## src/rtl/ssb_dac_out.sv

```systemverilog
// SSB DAC output stage: rounds and clips the modulator product to an offset-binary code,
// supervised by an IDLE/SETTLE/RUN/FAULT machine with per-window clip and peak monitoring.
module ssb_dac_out #(
  parameter int SHIFT      = 35,
  parameter int DAC_W      = 14,
  parameter int SETTLE_CYC = 4096,
  parameter int WIN        = 1024,
  parameter int SAT_MAX    = 16
) (
  input  logic             clk,
  input  logic             rst,
  input  logic             en,
  input  logic [63:0]      result,
  input  logic             result_vld,
  input  logic             clr_fault,
  output logic [DAC_W-1:0] dac_data,
  output logic             dac_vld,
  output logic             sat_flag,
  output logic [15:0]      sat_cnt,
  output logic [DAC_W-2:0] peak,
  output logic [1:0]       state
);
  typedef enum logic [1:0] {IDLE = 2'd0, SETTLE = 2'd1, RUN = 2'd2, FAULT = 2'd3} state_t;

  localparam int S1W = 65 - SHIFT;
  localparam int SCW = $clog2(SETTLE_CYC + 1);
  localparam int WCW = $clog2(WIN + 1);
  localparam int CCW = $clog2(SAT_MAX + 1);
  localparam logic signed [S1W-1:0] VMAX = S1W'((2 ** (DAC_W - 1)) - 1);
  localparam logic signed [S1W-1:0] VMIN = S1W'(-(2 ** (DAC_W - 1)));
  localparam logic [DAC_W-1:0]      MID  = {1'b1, {(DAC_W - 1){1'b0}}};

  state_t                st, nxt;
  logic [3:1]            vld_pipe;
  logic signed [S1W-1:0] rnd, s1;
  logic [DAC_W-1:0]      clip_val, s2_val, neg_val;
  logic                  clip_hit, s2_clip;
  logic [DAC_W-2:0]      abs_val, run_peak, peak_upd;
  logic [SCW-1:0]        settle_cnt;
  logic [WCW-1:0]        win_cnt;
  logic [CCW-1:0]        win_clip;
  logic                  run_smp, fault_hit, wrap, settle_done;
  logic                  unused_lsb;

  // Adding half an LSB then shifting equals the floor quotient plus the first dropped bit,
  // so only the kept bits and result[SHIFT-1] matter; the rest cannot change the outcome.
  assign rnd        = $signed({result[63], result[63:SHIFT]}) + S1W'(result[SHIFT-1]);
  assign unused_lsb = ^result[SHIFT-2:0];

  always_comb begin
    clip_val = s1[DAC_W-1:0];
    clip_hit = 1'b0;
    if (s1 > VMAX) begin
      clip_val = VMAX[DAC_W-1:0];
      clip_hit = 1'b1;
    end else if (s1 < VMIN) begin
      clip_val = VMIN[DAC_W-1:0];
      clip_hit = 1'b1;
    end
  end

  // Magnitude of the most negative code does not fit, so it reports as full scale.
  assign neg_val  = ~s2_val + DAC_W'(1);
  assign abs_val  = !s2_val[DAC_W-1] ? s2_val[DAC_W-2:0] :
                    (neg_val[DAC_W-1] ? '1 : neg_val[DAC_W-2:0]);
  assign peak_upd = (abs_val > run_peak) ? abs_val : run_peak;

  assign run_smp     = vld_pipe[2] && en && (st == RUN);
  assign fault_hit   = run_smp && s2_clip && (win_clip == CCW'(SAT_MAX - 1));
  assign wrap        = run_smp && (win_cnt == WCW'(WIN - 1));
  assign settle_done = vld_pipe[2] && en && (st == SETTLE) &&
                       (settle_cnt == SCW'(SETTLE_CYC - 1));

  always_comb begin
    nxt = st;
    case (st)
      IDLE:    if (en) nxt = SETTLE;
      SETTLE:  if (!en) nxt = IDLE; else if (settle_done) nxt = RUN;
      RUN:     if (!en) nxt = IDLE; else if (fault_hit) nxt = FAULT;
      FAULT:   if (clr_fault) nxt = en ? SETTLE : IDLE;
      default: nxt = IDLE;
    endcase
  end

  always_ff @(posedge clk or negedge rst) begin
    if (!rst) begin
      st         <= IDLE;
      vld_pipe   <= '0;
      s1         <= '0;
      s2_val     <= '0;
      s2_clip    <= 1'b0;
      dac_data   <= MID;
      sat_flag   <= 1'b0;
      sat_cnt    <= '0;
      peak       <= '0;
      settle_cnt <= '0;
      win_cnt    <= '0;
      win_clip   <= '0;
      run_peak   <= '0;
    end else begin
      st       <= nxt;
      vld_pipe <= {vld_pipe[2:1], result_vld};
      if (result_vld) s1 <= rnd;
      if (vld_pipe[1]) begin
        s2_val  <= clip_val;
        s2_clip <= clip_hit;
      end
      // The fault decision is made on this same edge, so the triggering sample is muted.
      if (vld_pipe[2]) begin
        dac_data <= (run_smp && !fault_hit) ? {~s2_val[DAC_W-1], s2_val[DAC_W-2:0]} : MID;
        sat_flag <= s2_clip;
      end
      if (clr_fault) sat_cnt <= '0;
      else if (vld_pipe[2] && s2_clip && st != IDLE && sat_cnt != 16'hFFFF)
        sat_cnt <= sat_cnt + 16'd1;
      if (st != SETTLE) settle_cnt <= '0;
      else if (vld_pipe[2] && en) settle_cnt <= settle_cnt + SCW'(1);
      if (st != RUN || wrap) begin
        win_cnt  <= '0;
        win_clip <= '0;
        run_peak <= '0;
      end else if (run_smp) begin
        win_cnt  <= win_cnt + WCW'(1);
        win_clip <= win_clip + CCW'(s2_clip);
        run_peak <= peak_upd;
      end
      if (wrap) peak <= peak_upd;
    end
  end

  assign dac_vld = vld_pipe[3];
  assign state   = st;
endmodule

```

## config.mk

```make
export PLATFORM = asap7
export DESIGN_NAME = ssb_dac_out
export DESIGN_NICKNAME = d
export VERILOG_FILES = /design/src/rtl/ssb_dac_out.sv
export SDC_FILE = /design/constraint.sdc
export NUM_CORES = 1
export LEC_CHECK = 0
export ABC_AREA = 1
export BUFFER_PORTS_ARGS = -buffer_cell BUFx3_ASAP7_75t_R
export CAP_MARGIN = 30
export CORE_ASPECT_RATIO = 1.2
export CORE_MARGIN = 2
export CORE_UTILIZATION = 30
export CORNER = BC
export CTS_CLUSTER_DIAMETER = 5
export CTS_CLUSTER_SIZE = 24
export DETAILED_ROUTE_END_ITERATION = 10
export GPL_ROUTABILITY_DRIVEN = 0
export GPL_TIMING_DRIVEN = 0
export SYNTH_ARGS = -nofsm -noshare
export SYNTH_HDL_FRONTEND = slang
export SYNTH_SLANG_ARGS = --single-unit
export TNS_END_PERCENT = 20
```

## constraint.sdc

```tcl
# times in ps, capacitances in fF
create_clock -name clk -period 360 [get_ports clk]
set_input_delay 36 -clock clk [delete_from_list [all_inputs] [get_ports clk]]
set_output_delay 36 -clock clk [all_outputs]
set_load 10 [all_outputs]
```

==> results of run 1 <==
==> layout make-up <==
cell class	count	area (um^2)	area share, %
Multi-Input combinational cell	629	66.79	42.35
Sequential cell	136	51.55	32.69
Timing Repair Buffer	133	11.63	7.378
Inverter	160	7.130	4.521
Clock buffer	22	6.080	3.855
Tie cell	136	5.949	3.772
Tap cell	166	4.841	3.070
Buffer	29	2.931	1.858
Clock inverter	9	0.7873	0.4993
==> cells by family after synthesis <==
kind of cell / Yosys count / synth area share (%)
compound gates: 213 / 18.84
buf+inv: 189 / 7.839
xor+xnor: 32 / 4.010
other cells: 1 / 0.03408
fa+ha+maj: 1 / 0.1022
simple gates: 383 / 29.00
flops: 136 / 40.17
==> worst max-delay path, stage by stage (launching register included) <==
cell and delay, ps:
DFFASRHQNx1 55, NAND3x1 30, NOR2x1 21, NAND2x1 18
NOR2x1 16, NAND2x1 12, NAND2x1 16, XOR2x2 26
OAI21x1 10, NOR2x2 16, NAND3x2 21, OAI21x1 20
BUFx12f 22, NOR2x1 15, OAI21x1 12, NAND2x2 8
==> worst paths after layout <==
path / from / to / slack, ps / cells past startpoint
setup reg to reg: s2_val[2]$_DFFE_PN0P_ / run_peak[7]$_DFFE_PN0P_ / 16 / 15
min in group asynchronous: rst / sat_cnt[5]$_DFFE_PN0P_ / 11 / 4
hold reg to reg: sat_cnt[2]$_DFFE_PN0P_ / sat_cnt[2]$_DFFE_PN0P_ / 39 / 1
setup / recovery: s2_val[2]$_DFFE_PN0P_ / run_peak[7]$_DFFE_PN0P_ / 16 / 15
hold / removal: en / state[1]$_DFFE_PN0P_ / 3 / 4
max in group asynchronous: rst / run_peak[2]$_DFFE_PN0P_ / 288 / 5
==> power by group <==
group | internal [uW] | switching (uW) | total [uW]
Sequential | 424 | 40.3 | 464
Combinational | 260 | 451 | 711
Clock | 492 | 280 | 771
==> flip-flops by register name, indices dropped and copies added, names as in the netlist <==
register / count
s1: 30
sat_cnt: 16
dac_data: 14
s2_val: 14
peak: 13
run_peak: 13
settle_cnt: 13
win_cnt: 11
win_clip: 5
vld_pipe: 3
state: 2
s2_clip: 1
sat_flag: 1
==> per-layer routing <==
layer / routed length (um) / track usage (%)
M2: 1010 / 11.08
M3: 1315 / 11.03
M4: 164 / 1.755
M5: 54 / 1.380
M6: 0 / 0
M7: 0 / 0
==> layout by cell type (no fill, tap or decap), drive strengths merged <==
master | netlist | final
AO32 | 20 | 20
NOR2 | 105 | 105
OA21 | 10 | 10
AOI211 | 3 | 3
NAND2 | 152 | 152
XOR2 | 28 | 28
BUF | 29 | 184
MAJ | 1 | 1
NOR3 | 9 | 9
AOI21 | 52 | 52
NAND3 | 14 | 14
OR3 | 1 | 1
AO21 | 48 | 48
DFFASRHQN | 136 | 136
AOI221 | 2 | 2
OR2 | 2 | 2
AND3 | 54 | 54
OA211 | 2 | 2
OAI22 | 8 | 8
AOI22 | 3 | 3
INV | 160 | 169
OAI21 | 51 | 51
OR4 | 4 | 4
XNOR2 | 4 | 4
TIEHI | 1 | 136
AND2 | 30 | 30
AND5 | 3 | 3
AO22 | 14 | 14
OR5 | 2 | 2
AND4 | 7 | 7
==> stage by stage <==
stage,util (%),area [um^2]
4_1_cts,37.07,156.1
2_1_floorplan,-,134.2
5_1_grt,37.45,157.7
6_report,37.45,157.7
3_5_place_dp,34.84,146.7
3_3_place_gp,34.69,146.1
==> repair_timing <==
item | 4_1_cts | 5_1_grt
endpoints found under the hold margin | 52 | 0
hold buffers | 32 | 0
resized for setup | 0 | 2
setup buffers | 2 | 17
pin swaps | 0 | 2
gates cloned | 0 | 0
endpoints found under the setup margin | 2 | 20
==> qor.txt, run 1 <==
Gate Count Post-Synth: 955
Area Growth Syn to Fin: 22.88%
Status: finished, final reports clean
Max Clk Rate: 2904 MHz
Worst slew pin tran: 101.2 ps
Diode count: 0
Layout Cells excl Fill: 1,420
Crit path DAT: 388 ps
Drt pass-1 iters: 4
CTS tree: built
Hold WC Path Type: in2reg
Cell variety after synth: 43
Hold Slack: 2.935 ps
Placed Cells: 1,338
Worst EP required: 403 ps
CP Class: reg2reg
Drt total wl: 2545 um
Routed vias/inst: 6.115
Yosys top cell area share: 40.17%
Relative slew margins: 68.36%
Vias in the first global route: 8,150
GR Util All Layers: 5.205%
Max Transition Viols Final: 0
Worst-path fanout max: 10
Root Driver: BUFx8
Crit path capture type: flip-flop
Worst-Skew Late Latency: 62 ps
Initial Util: 30.47%
Netlist Area Pre-Place: 128.3 um^2
I/O pins: 116
Fin nets: 1,311
Max-cap violation count: 0
Final Hold Fails: 0
Post-DP HPWL: 1996 um
Worst Slack Setup Final: 15.63 ps
Vias: 8,684
Top_reg_cell synth: DFFASRHQNx1
Routed len/inst: 1.792 um
H-tree depth: 4
Fin crit share: 95.66%
Largest cells by area after synthesis: DFFASRHQNx1 (40%), NAND2x1 (9.7%), NOR2x1 (6.1%), INVx1 (5.4%), AOI21x1 (4.7%)
Floorplan Core Area: 421.1 um^2
Synthesized flop and latch total: 136
CP Launch Type: flip-flop
Largest net degree at the start of global routing: 57
Fill count: 2,049
Grt ovf: 0
CTS Buf Count: 17
Lkg Pwr: 0.08257 uW
First-pass GRT wire length: 4124 um
I/O Buffers: 80
Synth top cells by count: INVx1 (157), NAND2x1 (142), DFFASRHQNx1 (136)
Die Y-Extent: 26.66 um
Post-place setup slack: 4.206 ps
Share of cells above drive strength 1: 24.08%
Post-Syn Area per Cell: 0.1344 um^2
CTS sink cnt: 136
DRT iter0 DRCs: 152
Site Rows: 83
Post-route minimum period: 344.4 ps
Setup TNS: 0 ps
Post-synth top area cell: DFFASRHQNx1
Async S/R FF share, synth: 100.0%
RSZ-0062 raised after global routing: false
Warnings, synthesis: 1
VDD IR max: 6.560 mV
Endpoints failing setup: 0
Pwr Total: 1947 uW
Sequential share of the synthesized area: 40.17%
Max Clock Skew: 7.090 ps
Clock buffer depth: 2
Clock transition at the registers of the reported paths: 10 ps
Drt drc: 0
P per Cell Area: 12,350 mW/mm^2
Post-detailed-route count of antenna-violating nets: 0
Die Area: 609.9 um^2
Die Width: 22.88 um
Most common cell in the synthesized netlist: INVx1
No activity file was read; power rests on OpenSTA's default activity.
==> run 2: changes to the inputs <==
--- a/config.mk
+++ b/config.mk
@@ -17,6 +17,7 @@
 export DETAILED_ROUTE_END_ITERATION = 10
 export GPL_ROUTABILITY_DRIVEN = 0
 export GPL_TIMING_DRIVEN = 0
+export PLACE_DENSITY = 0.55
 export SYNTH_ARGS = -nofsm -noshare
 export SYNTH_HDL_FRONTEND = slang
 export SYNTH_SLANG_ARGS = --single-unit
==> run 2 against run 1 <==
  * Combinational power up 0.6%
  * Wire length is 1.6% higher
  * Register-to-register slack lost 3 ps
  * First-iteration DRC count increased by 3.9%
  * Sequential power about the same
  * Design area is 0.23% higher
==> qor.txt, run 2 (synthesis gave the netlist of run 1 again) <==
I/O pins: 116
Post-detailed-route count of antenna-violating nets: 0
Routed len/inst: 1.824 um
Leading cell type in the layout, fill and taps excluded: INVx1
Top layer in use: M5
Hold WC Path Type: in2reg
Diode count: 0
Vias: 8,673
CTS tree: built
Die Y-Extent: 26.66 um
Post-route minimum period: 346.9 ps
Share of cells above drive strength 1: 23.88%
Largest net degree at the start of global routing: 60
Wl on M2: 1017 um
Vias in the first global route: 8,006
Setup TNS: 0 ps
Routed vias/inst: 6.116
Final Hold Fails: 0
DRT iter0 DRCs: 158
Crit path capture type: flip-flop
Worst Slack Setup Final: 13.06 ps
Clock transition at the registers of the reported paths: 9 ps
Largest register FFs: 30
Relative slew margins: 68.69%
Fin crit share: 96.37%
RSZ-0062 raised after global routing: false
Fin nets: 1,309
Root Driver: BUFx8
CTS Buf Count: 17
Most frequent cells in the layout: INVx1 (157), NAND2x1 (141), DFFASRHQNx1 (136), TIEHIx1 (136), BUFx3 (96)
Floorplan Core Area: 421.1 um^2
Worst-Skew Late Latency: 60 ps
GR Util All Layers: 5.205%
Drt drc: 0
P per Cell Area: 12,650 mW/mm^2
CTS sink cnt: 136
Lkg Pwr: 0.08270 uW
I/O Buffers: 80
Max Clk Rate: 2882 MHz
Multi-input logic area: 66.95 um^2
Max Transition Viols Final: 0
M3 WL: 1334 um
Die Width: 22.88 um
Most flop-heavy register: s1
Drt pass-1 iters: 4
Area Growth Syn to Fin: 23.17%
H-tree depth: 4
CP Class: reg2reg
Drt total wl: 2586 um
Max-cap violation count: 0
Clock buffer depth: 2
Worst-path fanout max: 10
Fill count: 2,086
Grt ovf: 0
CP Launch Type: flip-flop
Post-DP HPWL: 2036 um
Worst slew pin tran: 100.2 ps
Endpoints failing setup: 0
Top Registers: s1 x30, sat_cnt x16
Worst EP required: 402 ps
Register Area: 51.55 um^2
Post-place setup slack: 3.362 ps
Max Clock Skew: 5.544 ps
VDD IR max: 6.444 mV
Die Area: 609.9 um^2
Site Rows: 83
First-pass GRT wire length: 4102 um
Wire length on M4: 173 um
Crit path DAT: 389 ps
Initial Util: 30.47%
Status: finished, final reports clean
==> run 2: cell count changes in the layout (fill, tap and decap cells not counted) <==
cell    previous run  this run
NOR3x1             8         9
BUFx12             0         3
BUFx2             52        53
INVx4              4         5
INVx3              4         1
BUFx3            101        96
==> run 2: critical path, cell delays in order, from the launching register on <==
cell,delay [ps]
DFFASRHQNx1,53
NAND2x2,21
NOR2x2,14
NAND2x2,20
NOR2x1,18
AOI21x1,21
NAND2x2,15
OAI21x1,15
NOR2x1,13
OAI21x1,17
NOR2x2,19
NAND3x2,18
OAI21x1,20
BUFx12f,22
NOR2x1,14
OAI21x1,12
NAND2x2,8
==> run 2: per-stage QoR <==
stage | area (um^2) | util (%) | total power, uW | hold slack (ps) | cells
finish | 158.1 | 37.53 | 1999 | 3.258 | 1418
detailed placement | 146.7 | 34.84 | 1163 | 39.69 | 1338
floorplan | 134.2 | - | 1057 | 10.21 | 1090
global placement | 146.1 | 34.69 | 1159 | 38.40 | 1336
global route | 158.1 | 37.53 | 2071 | 0.8389 | 1418
CTS | 156.6 | 37.20 | 1998 | 0.1874 | 1404
==> run 2: repair_timing <==
item | CTS | global route
setup endpoints to repair | 2 | 20
pin swaps | 0 | 3
cloned | 0 | 1
gates resized for setup | 0 | 2
hold buffers | 34 | 0
hold endpoints to repair | 60 | 0
setup buffers | 1 | 13
==> run 2: area by class of cell <==
cell class	count	share of cell area [%]
multi-input cells	630	42.36
flip-flops and latches	136	32.62
repair buffers	130	7.176
inverters	160	4.511
clock buffers	24	4.243
tie cells	136	3.763
well taps	166	3.062
plain buffers	29	1.854
clock inverters	7	0.4151
==> run 2: power by group <==
group	switching (uW)	leakage (uW)	internal [uW]
clock	277	0.00717	541
combinational	454	0.0611	261
sequential	41.5	0.0144	424
==> run 2: layer usage <==
| metal | track usage (%) | up-vias |
|---|---|---|
| M3 | 10.88 | 293 |
| M4 | 1.629 | 56 |
| M2 | 11.23 | 4803 |
| M1 | - | 3521 |
| M5 | 1.543 | 0 |
| M6 | 0 | 0 |
| M7 | 0 | - |
==> run 2: final timing paths <==
| kind | start | endpoint | slack, ps | cells past startpoint |
|---|---|---|---|---|
| min in group asynchronous | rst | vld_pipe[3]$_DFF_PN0_ | 6 | 3 |
| hold / removal | en | state[1]$_DFFE_PN0P_ | 3 | 4 |
| hold reg to reg | sat_cnt[2]$_DFFE_PN0P_ | sat_cnt[2]$_DFFE_PN0P_ | 40 | 1 |
| setup reg to reg | s2_val[0]$_DFFE_PN0P_ | run_peak[7]$_DFFE_PN0P_ | 13 | 16 |
| max in group asynchronous | rst | run_peak[3]$_DFFE_PN0P_ | 261 | 4 |
| setup / recovery | s2_val[0]$_DFFE_PN0P_ | run_peak[7]$_DFFE_PN0P_ | 13 | 16 |
==> run 3: changes to the inputs <==
--- a/config.mk
+++ b/config.mk
@@ -12,6 +12,7 @@
 export CORE_MARGIN = 2
 export CORE_UTILIZATION = 30
 export CORNER = BC
+export CTS_BUF_LIST = BUFx4_ASAP7_75t_R BUFx8_ASAP7_75t_R
 export CTS_CLUSTER_DIAMETER = 5
 export CTS_CLUSTER_SIZE = 24
 export DETAILED_ROUTE_END_ITERATION = 10
==> run 3 against run 2 <==
  * Via count is 1.3% lower
  * Critical path depth decreased by 2
  * Clock-buffer cell count is 3 lower
  * Clock power shrank 37%
  * Combinational power down 2%
  * Clock skew shrank 2.0 ps
  * Global-route usage is essentially flat
  * Worst hold slack worse by 1.0 ps
  * Largest power group is now combinational cells
  * Highest routed layer unchanged
==> qor.txt, run 3 (synthesis gave the netlist of run 1 again) <==
Largest register FFs: 30
P per Cell Area: 10,940 mW/mm^2
Relative slew margins: 63.25%
I/O pins: 116
Area Growth Syn to Fin: 19.48%
CP Launch Type: flip-flop
CP Class: reg2reg
Share of cells above drive strength 1: 22.48%
Pwr Total: 1678 uW
H-tree depth: 4
Register Area: 51.55 um^2
CTS tree: built
VDD IR max: 3.645 mV
DP Area: 146.7 um^2
Final Hold Fails: 0
Top Registers: s1 x30, sat_cnt x16
Worst-Skew Late Latency: 49 ps
Post-DP HPWL: 2036 um
Most frequent cells in the layout: INVx1 (157), NAND2x1 (141), DFFASRHQNx1 (136), TIEHIx1 (136), BUFx3 (94)
Max-cap violation count: 0
Wl on M2: 1012 um
Drt pass-1 iters: 4
Vias: 8,563
Lkg Pwr: 0.07826 uW
I/O Buffers: 80
Site Rows: 83
Root Driver: BUFx8
DRT iter0 DRCs: 125
Die Width: 22.88 um
Post-detailed-route count of antenna-violating nets: 0
Die Area: 609.9 um^2
Fin area: 153.3 um^2
Clock buffer depth: 2
Vias in the first global route: 7,917
CTS Buf Count: 17
First-pass GRT wire length: 4062 um
Clock transition at the registers of the reported paths: 13 ps
Multi-input logic area: 66.79 um^2
GR Util All Layers: 5.166%
Leading cell type in the layout, fill and taps excluded: INVx1
M3 WL: 1303 um
Final core utilization: 36.41%
Crit-path slowest cell: DFFASRHQNx1
Max Transition Viols Final: 0
Crit path capture type: flip-flop
CTS sink cnt: 136
Hold WC Path Type: in2async
Worst slew pin tran: 117.6 ps
Largest stage delay on the critical path: 54 ps
Crit-path cells: NAND3x1 > NOR2x1 > NAND2x1 > NOR3x1 > NOR3x1 > NOR2x1 > OAI21x1 > NOR2x2 > NAND3x2 > OAI21x1 > BUFx12f > NOR2x1 > OAI21x1 > NAND2x2
Floorplan Core Area: 421.1 um^2
Crit path DAT: 379 ps
Max Clk Rate: 2894 MHz
Post-route minimum period: 345.6 ps
Status: finished, final reports clean
Layout Cells excl Fill: 1,394
Grt ovf: 0
Initial Util: 30.47%
Endpoints failing setup: 0
Die Y-Extent: 26.66 um
Worst EP required: 394 ps
Routed vias/inst: 6.143
Routed len/inst: 1.834 um
Drt total wl: 2556 um
Wire length on M4: 183 um
Max Clock Skew: 3.571 ps
Largest net degree at the start of global routing: 60
Diode count: 0
Setup TNS: 0 ps
Worst Reg-to-Reg Cells: 14
Most flop-heavy register: s1
Fin nets: 1,285
Fin crit share: 96.00%
Drt drc: 0
Fill count: 2,084
Worst-path fanout max: 10
Placed Cells: 1,338
RSZ-0062 raised after global routing: false
run 3: cell types whose count changed in the layout (fill, tap and decap cells not counted):
cell,previous run,this run
BUFx12,3,0
BUFx16f,18,2
BUFx2,53,32
BUFx3,96,94
BUFx8,5,21
INVx2,0,3
NOR3x1,9,8
run 3: power breakdown:
group,internal [uW],switching (uW),total [uW]
Clock,277,236,513
Sequential,423,41.1,464
Combinational,251,449,700
Total,951,726,1680
run 3: final cells by class:
type                    instances  share of cell area, %
tie cells                     136                  3.879
clock buffers                  21                  2.396
multi-input cells             629                  43.56
clock inverters                10                 0.5420
plain buffers                  29                  1.911
flip-flops and latches        136                  33.62
well taps                     166                  3.157
inverters                     160                  4.650
repair buffers                107                  6.285
run 3: path summary, 6_finish.rpt:
check                                       start                      end  slack [ps]
max                         s2_val[1]$_DFFE_PN0P_  run_peak[7]$_DFFE_PN0P_          14
min                                           rst   sat_cnt[9]$_DFFE_PN0P_           2
max reg2reg                 s2_val[1]$_DFFE_PN0P_  run_peak[7]$_DFFE_PN0P_          14
min reg2reg                sat_cnt[2]$_DFFE_PN0P_   sat_cnt[2]$_DFFE_PN0P_          40
max in group asynchronous                     rst    s2_val[2]$_DFFE_PN0P_         258
min in group clk                       result[63]       s1[29]$_DFFE_PN0P_           4
run 3: critical path: cells and delay by family, from the launching register on:
kind                   cells  cell delay, ps
AO/OA/AOI/OAI              3              53
flip-flops                 1              54
AND/OR/NAND/NOR           10             192
buffers and inverters      1              22
run 3: what timing repair did:
item / CTS / global route
resized for setup: 0 / 2
pin swaps: 0 / 2
endpoints found under the setup margin: 1 / 20
hold buffers: 13 / 0
hold endpoints to repair: 27 / 0
setup buffers: 1 / 11
run 3: metal layers:
metal | vias up | GRT usage, % | share of wire [%]
M5 | 0 | 1.412 | 2.2
M4 | 58 | 1.892 | 7.2
M6 | 0 | 0 | 0
M1 | 3471 | - | -
M2 | 4733 | 11.09 | 40
M3 | 301 | 10.73 | 51
M7 | - | 0 | 0
run 3: per-stage QoR:
stage	setup WS, ps	hold slack (ps)
2_1_floorplan	28.36	10.21
3_3_place_gp	4.299	38.40
3_5_place_dp	3.362	39.69
4_1_cts	5.717	0.05797
5_1_grt	0.2721	1.491
6_report	14.40	2.235
